--- src/rtl/cpe_adder_arbiter_if.sv ---
// Request/response handshakes for both clients plus the shared adder datapath port.
interface cpe_adder_arbiter_if #(
  parameter int NBIT  = 7,
  parameter int NCODE = 15
);
  logic             req0_valid;
  logic [NBIT-1:0]  req0_a;
  logic [NBIT-1:0]  req0_b;
  logic             req0_ready;
  logic             rsp0_valid;
  logic [NCODE-1:0] rsp0_code;
  logic             rsp0_err;

  logic             req1_valid;
  logic [NBIT-1:0]  req1_a;
  logic [NBIT-1:0]  req1_b;
  logic             req1_ready;
  logic             rsp1_valid;
  logic [NCODE-1:0] rsp1_code;
  logic             rsp1_err;

  logic [NBIT-1:0]  add_a;
  logic [NBIT-1:0]  add_b;
  logic [NCODE-1:0] add_code;

  modport slave (
    input  req0_valid, req0_a, req0_b, req1_valid, req1_a, req1_b, add_code,
    output req0_ready, rsp0_valid, rsp0_code, rsp0_err,
           req1_ready, rsp1_valid, rsp1_code, rsp1_err, add_a, add_b
  );

  modport master (
    output req0_valid, req0_a, req0_b, req1_valid, req1_a, req1_b, add_code,
    input  req0_ready, rsp0_valid, rsp0_code, rsp0_err,
           req1_ready, rsp1_valid, rsp1_code, rsp1_err, add_a, add_b
  );
endinterface

--- src/rtl/cpe_adder_arbiter.sv ---
// Round-robin arbiter sharing one CPE-protected adder between two clients;
// checks each returned codeword and keeps a saturating error count.
module cpe_adder_arbiter #(
  parameter int NBIT   = 7,
  parameter int NCODE  = 15,
  parameter int LAT    = 1,
  parameter int ECNT_W = 8
) (
  input  logic              clk,
  input  logic              rst,
  cpe_adder_arbiter_if.slave bus,
  output logic              busy,
  output logic [ECNT_W-1:0] err_count
);
  localparam int CNT_W = (LAT > 1) ? $clog2(LAT) : 1;

  typedef enum logic [1:0] {IDLE = 2'd0, WAIT = 2'd1, RESP = 2'd2} state_t;

  state_t           state, state_nxt;
  logic             last_grant, grant, grant_r, accept;
  logic [CNT_W-1:0] cnt;
  logic [NBIT-1:0]  add_a_r, add_b_r, sum, s;
  logic [NCODE-NBIT-1:0] par;
  logic             err_now, err_r;
  logic [NCODE-1:0] code0_r, code1_r;
  logic             err0_r, err1_r;

  // Contention goes to whoever was not served last; a lone request wins outright.
  always_comb begin
    grant = 1'b0;
    if (bus.req0_valid && bus.req1_valid) grant = ~last_grant;
    else if (bus.req1_valid)              grant = 1'b1;
    accept = (state == IDLE) && (bus.req0_valid || bus.req1_valid);
  end

  always_comb begin
    state_nxt = state;
    case (state)
      IDLE:    if (accept) state_nxt = WAIT;
      WAIT:    if (cnt == '0) state_nxt = RESP;
      RESP:    state_nxt = IDLE;
      default: state_nxt = IDLE;
    endcase
  end

  // Parity rows of the CPE code, plus the golden sum for the data bits.
  always_comb begin
    sum    = add_a_r + add_b_r;
    s      = bus.add_code[NBIT-1:0];
    par[0] = s[0] ^ s[1] ^ s[3];
    par[1] = s[1] ^ s[2] ^ s[4];
    par[2] = s[2] ^ s[3] ^ s[5];
    par[3] = s[3] ^ s[4] ^ s[6];
    par[4] = s[0] ^ s[1] ^ s[3] ^ s[4] ^ s[5];
    par[5] = s[1] ^ s[2] ^ s[4] ^ s[5] ^ s[6];
    par[6] = s[0] ^ s[1] ^ s[2] ^ s[5] ^ s[6];
    par[7] = s[0] ^ s[2] ^ s[6];
    err_now = (bus.add_code[NCODE-1:NBIT] != par) || (s != sum);
  end

  always_ff @(posedge clk or posedge rst) begin
    if (rst) begin
      state      <= IDLE;
      last_grant <= 1'b1;
      grant_r    <= 1'b0;
      cnt        <= '0;
      add_a_r    <= '0;
      add_b_r    <= '0;
      err_r      <= 1'b0;
      code0_r    <= '0;
      code1_r    <= '0;
      err0_r     <= 1'b0;
      err1_r     <= 1'b0;
      err_count  <= '0;
    end else begin
      state <= state_nxt;
      case (state)
        IDLE: begin
          if (accept) begin
            add_a_r    <= grant ? bus.req1_a : bus.req0_a;
            add_b_r    <= grant ? bus.req1_b : bus.req0_b;
            grant_r    <= grant;
            last_grant <= grant;
            cnt        <= CNT_W'(LAT - 1);
          end
        end
        WAIT: begin
          if (cnt == '0) begin
            err_r <= err_now;
            if (grant_r) begin
              code1_r <= bus.add_code;
              err1_r  <= err_now;
            end else begin
              code0_r <= bus.add_code;
              err0_r  <= err_now;
            end
          end else begin
            cnt <= cnt - 1'b1;
          end
        end
        RESP: begin
          if (err_r && (err_count != '1)) err_count <= err_count + 1'b1;
        end
        default: ;
      endcase
    end
  end

  assign busy           = (state != IDLE);
  assign bus.req0_ready = accept && !grant;
  assign bus.req1_ready = accept && grant;
  assign bus.rsp0_valid = (state == RESP) && !grant_r;
  assign bus.rsp1_valid = (state == RESP) && grant_r;
  assign bus.rsp0_code  = code0_r;
  assign bus.rsp1_code  = code1_r;
  assign bus.rsp0_err   = err0_r;
  assign bus.rsp1_err   = err1_r;
  assign bus.add_a      = add_a_r;
  assign bus.add_b      = add_b_r;
endmodule

--- src/flat_wrapper.sv ---
// flat-port wrapper written by rule: the top's interface ports become plain ports
module cpe_adder_arbiter_flat 
#(
  parameter int NBIT   = 7,
  parameter int NCODE  = 15,
  parameter int LAT    = 1,
  parameter int ECNT_W = 8
)
  (clk, rst, busy, err_count, bus_req0_valid, bus_req0_a, bus_req0_b, bus_req1_valid, bus_req1_a, bus_req1_b, bus_add_code, bus_req0_ready, bus_rsp0_valid, bus_rsp0_code, bus_rsp0_err, bus_req1_ready, bus_rsp1_valid, bus_rsp1_code, bus_rsp1_err, bus_add_a, bus_add_b);
  cpe_adder_arbiter_if #(.NBIT(NBIT), .NCODE(NCODE)) bus_i ();
  input  logic clk;
  input  logic rst;
  output logic busy;
  output logic [ECNT_W-1:0] err_count;
  input wire logic [$bits(bus_i.req0_valid)-1:0] bus_req0_valid;
  input wire logic [$bits(bus_i.req0_a)-1:0] bus_req0_a;
  input wire logic [$bits(bus_i.req0_b)-1:0] bus_req0_b;
  input wire logic [$bits(bus_i.req1_valid)-1:0] bus_req1_valid;
  input wire logic [$bits(bus_i.req1_a)-1:0] bus_req1_a;
  input wire logic [$bits(bus_i.req1_b)-1:0] bus_req1_b;
  input wire logic [$bits(bus_i.add_code)-1:0] bus_add_code;
  output wire logic [$bits(bus_i.req0_ready)-1:0] bus_req0_ready;
  output wire logic [$bits(bus_i.rsp0_valid)-1:0] bus_rsp0_valid;
  output wire logic [$bits(bus_i.rsp0_code)-1:0] bus_rsp0_code;
  output wire logic [$bits(bus_i.rsp0_err)-1:0] bus_rsp0_err;
  output wire logic [$bits(bus_i.req1_ready)-1:0] bus_req1_ready;
  output wire logic [$bits(bus_i.rsp1_valid)-1:0] bus_rsp1_valid;
  output wire logic [$bits(bus_i.rsp1_code)-1:0] bus_rsp1_code;
  output wire logic [$bits(bus_i.rsp1_err)-1:0] bus_rsp1_err;
  output wire logic [$bits(bus_i.add_a)-1:0] bus_add_a;
  output wire logic [$bits(bus_i.add_b)-1:0] bus_add_b;
  assign bus_i.req0_valid = bus_req0_valid;
  assign bus_i.req0_a = bus_req0_a;
  assign bus_i.req0_b = bus_req0_b;
  assign bus_i.req1_valid = bus_req1_valid;
  assign bus_i.req1_a = bus_req1_a;
  assign bus_i.req1_b = bus_req1_b;
  assign bus_i.add_code = bus_add_code;
  assign bus_req0_ready = bus_i.req0_ready;
  assign bus_rsp0_valid = bus_i.rsp0_valid;
  assign bus_rsp0_code = bus_i.rsp0_code;
  assign bus_rsp0_err = bus_i.rsp0_err;
  assign bus_req1_ready = bus_i.req1_ready;
  assign bus_rsp1_valid = bus_i.rsp1_valid;
  assign bus_rsp1_code = bus_i.rsp1_code;
  assign bus_rsp1_err = bus_i.rsp1_err;
  assign bus_add_a = bus_i.add_a;
  assign bus_add_b = bus_i.add_b;
  cpe_adder_arbiter #(.NBIT(NBIT), .NCODE(NCODE), .LAT(LAT), .ECNT_W(ECNT_W)) u_core (.clk(clk), .rst(rst), .bus(bus_i), .busy(busy), .err_count(err_count));
endmodule
--- config.mk ---
export PLATFORM = asap7
export DESIGN_NAME = cpe_adder_arbiter_flat
export DESIGN_NICKNAME = d
export VERILOG_FILES = /design/src/rtl/cpe_adder_arbiter_if.sv /design/src/rtl/cpe_adder_arbiter.sv /design/src/flat_wrapper.sv
export SDC_FILE = /design/constraint.sdc
export NUM_CORES = 1
export LEC_CHECK = 0
export BUFFER_PORTS_ARGS = -buffer_cell BUFx2_ASAP7_75t_R
export CAP_MARGIN = 20
export CORE_MARGIN = 3
export CORE_UTILIZATION = 55
export CORNER = BC
export CTS_BUF_LIST = BUFx8_ASAP7_75t_R BUFx16f_ASAP7_75t_R
export CTS_CLUSTER_SIZE = 16
export DETAILED_ROUTE_END_ITERATION = 6
export GPL_TIMING_DRIVEN = 1
export PLACE_DENSITY = 0.83
export SLEW_MARGIN = 10
export SYNTH_ARGS = -nofsm -noshare
export SYNTH_HDL_FRONTEND = slang
export SYNTH_SLANG_ARGS = --single-unit
--- constraint.sdc ---
# times in ps, capacitances in fF
create_clock -name clk -period 575 [get_ports clk]
set_input_delay 115 -clock clk [delete_from_list [all_inputs] [get_ports clk]]
set_output_delay 115 -clock clk [all_outputs]
set_load 0.5 [all_outputs]
==> flow_summary.json <==
{
  "status": "finished, final reports clean",
  "areaGrowthSynthToFinish_pct": 23.2,
  "cts_buffer_depth": 2,
  "yosysTopAreaCell": "DFFASRHQNx1",
  "die_w_um": 15.7,
  "worstSetupStartpointType": "input port",
  "hold-worst-slack_ps": 43.0,
  "nets": 542,
  "grt_util_all_layers_pct": 5.85,
  "slew_viol_final": 0,
  "r2r_slack_ps": 330,
  "h-tree-depth": 3,
  "post_cts.repair.setup_buffers": 0,
  "clk_latency_ps": 39,
  "num_io_pins": 106,
  "ys_types": 37,
  "drt_iter0_drc": 96,
  "async_reset_ff_share_pct": 100,
  "placementRows": 35,
  "p_leak_uw": 0.0332,
  "cp.required_ps": 460,
  "crit_type": "input port to output port",
  "drt_first_pass_iters": 4,
  "hold_violations": 0,
  "reg2reg_depth": 7,
  "wl_m4_um": 226,
  "fmax_ghz": 2.97,
  "core_sq_um": 91.3,
  "synthTopCellsByArea": "DFFASRHQNx1 (43%), XNOR2x2 (6.2%), OA21x2 (6.1%)",
  "cts_root_buf": "BUFx8",
  "wl_m2_um": 369,
  "dpl.hpwl_um": 985,
  "clk_pin_slew_worst_paths_ps": 11,
  "skew_ps": 2.00,
  "die_h_um": 15.7,
  "use_m2_pct": 10.5,
  "hold_class": "flop to flop",
  "setup_viol": 0,
  "post_cts_resized": 0,
  "start_util_pct": 56.7,
  "grt_pass1_wl_um": 1810,
  "hold_buffers": 0,
  "worstHoldStart": "u_core.err_count[7]$_DFFE_PP0P_",
  "cts_tree": "done",
  "dp_slack_ps": 239,
  "critPathMaxFanout": 16,
  "grt_max_degree": 33,
  "wirelength_um": 1200,
  "place_congestion": 0.543,
  "whs_path_depth": 1,
  "num_vias": 3476,
  "r2r_end": "u_core.bus.rsp0_err$_DFFE_PP0P_",
  "final.setup.tns_ps": 0,
  "grt_pass1_vias": 3377,
  "grt_overflow": 0,
  "grt_use_m4_pct": 5.49,
  "relSlewSlack_pct": 45.2,
  "synth_top_area_share_pct": 43.2,
  "rsz0062_at_grt": "false",
  "fillCellCount": 507,
  "dieArea_sq_um": 246,
  "worstPathArrival_ps": 222,
  "synth_cells": 341,
  "fin_crit_sh_pct": 58.6,
  "setup_slack_ps": 238,
  "clock-sinks": 59,
  "ir_drop_v": 0.00450,
  "worst-slew-pin-transition_ps": 175,
  "cap_violations": 0,
  "holdPathEnd": "u_core.err_count[7]$_DFFE_PP0P_",
  "cp-end-kind": "output port",
  "utilization_pct": 69.8,
  "viasPerCell": 6.12,
  "yosys_warnings": 1,
  "cts_buffers": 9,
  "yosysSeqAreaShare_pct": 43.2,
  "diodes": 0,
  "port_buffers": 105,
  "synth_area_sq_um": 51.8,
  "m3_usage_pct": 10.1,
  "layout_min_cycle_time_ps": 337,
  "globalRoute.busiestLayer": "M2",
  "rr_startpoint": "u_core.bus.add_a[0]$_DFFE_PP0P_",
  "drive_above_1_share_pct": 46.0,
  "synth_ff_type": "DFFASRHQNx1",
  "synth_seq_cells": 59,
  "final_antenna_net_count": 0,
  "drt-wirelength-per-cell_um": 2.11,
  "drc": 0,
  "power_density_mw_per_mm2": 15400,
  "wl_m3_um": 510,
  "syn_avg_cell_area_sq_um": 0.152
}
synthesized netlist by cell type, types with 7 or more instances:
cell          n
NOR2x1       17
DFFASRHQNx1  59
XNOR2x2      20
XNOR2x1      17
BUFx2         7
OR2x2        31
OA21x2       31
AO221x1      14
BUFx6f       11
INVx1        62
AND2x2        7
placed cells by master (no fill, tap or decap), types with 2 or more instances in the layout:
cell and count:
OR4x1 4, INVx3 2, XNOR2x1 17, AO221x1 14
AND3x1 5, NAND2x1 5, XNOR2x2 20, OA211x2 4
OR3x1 4, BUFx2 105, MAJx2 2, INVx2 2
OR2x2 31, AND5x2 2, INVx1 62, OAI21x1 5
TIEHIx1 59, OAI22x1 2, NOR2x1 17, DFFASRHQNx1 59
AOI21x1 5, XOR2x2 5, AND2x2 7, XOR2x1 3
AO21x1 2, BUFx8 11, AOI211x1 3, OA21x2 31
sequential cells by signal, summed over array words and instances (netlist names):
signal                count
u_core.bus.rsp1_code     15
u_core.bus.rsp1_err       1
u_core.grant_r            1
u_core.bus.rsp0_err       1
u_core.err_count          8
u_core.state              2
u_core.last_grant         1
u_core.bus.add_b          7
u_core.bus.rsp0_code     15
u_core.err_r              1
u_core.bus.add_a          7
stage by stage:
stage               std cells  total power (uW)  instance area (sq um)
global route              568              1020                   63.8
CTS                       568               993                   63.8
global placement          553               835                   61.6
detailed placement        553               843                   61.6
floorplan                 399               742                   54.3
finish                    568               983                   63.8
layer usage:
layer | vias to the layer above | part of all wire [%]
M1 | 1296 | -
M2 | 1893 | 31
M3 | 234 | 43
M4 | 53 | 19
M5 | 0 | 7.8
M6 | 0 | 0
M7 | - | 0
worst max-delay path by stage:
stage / startpoint / to / slack [ps] / cells after the start
3_3_place_gp: bus_req0_valid / bus_req1_ready / 242 / 5
6_report: bus_req0_valid / bus_req1_ready / 238 / 5
4_1_cts: bus_req0_valid / bus_req1_ready / 239 / 5
2_1_floorplan: bus_req0_valid / bus_req1_ready / 274 / 4
5_1_grt: bus_req0_valid / bus_req1_ready / 235 / 5
3_5_place_dp: bus_req0_valid / bus_req1_ready / 239 / 5
worst max-delay path, cell delays in order:
cell	delay, ps
BUFx2	12
INVx1	9
OA21x2	17
AND3x1	44
BUFx2	24
cell families (layout without fill, tap and decap cells):
logic type | Yosys count | in the layout | synth area share [%]
AO/OA/AOI/OAI | 70 | 70 | 16.6
XOR/XNOR | 45 | 45 | 14.5
adder cells (fa/ha/maj) | 3 | 3 | 0.901
buffers and inverters | 85 | 184 | 10.2
flip-flops | 59 | 59 | 43.2
other | 1 | 59 | 0.0845
AND/OR/NAND/NOR | 78 | 78 | 14.5
power breakdown:
| part | total, uW | internal, uW | switching (uW) |
|---|---|---|---|
| logic | 501 | 288 | 213 |
| registers | 331 | 260 | 71.8 |
| clock network | 150 | 89.5 | 60.6 |
area by class of cell:
type | instances | area, sq um | area share, %
multi-input combinational | 196 | 24.1 | 37.7
timing repair buffer | 106 | 7.74 | 12.1
tap | 70 | 2.04 | 3.20
clock buffer | 11 | 1.92 | 3.02
inverter | 63 | 2.77 | 4.34
tie | 59 | 2.58 | 4.05
sequential | 59 | 22.4 | 35.1
clock inverter | 4 | 0.306 | 0.480
No activity file was read; power rests on OpenSTA's default activity.
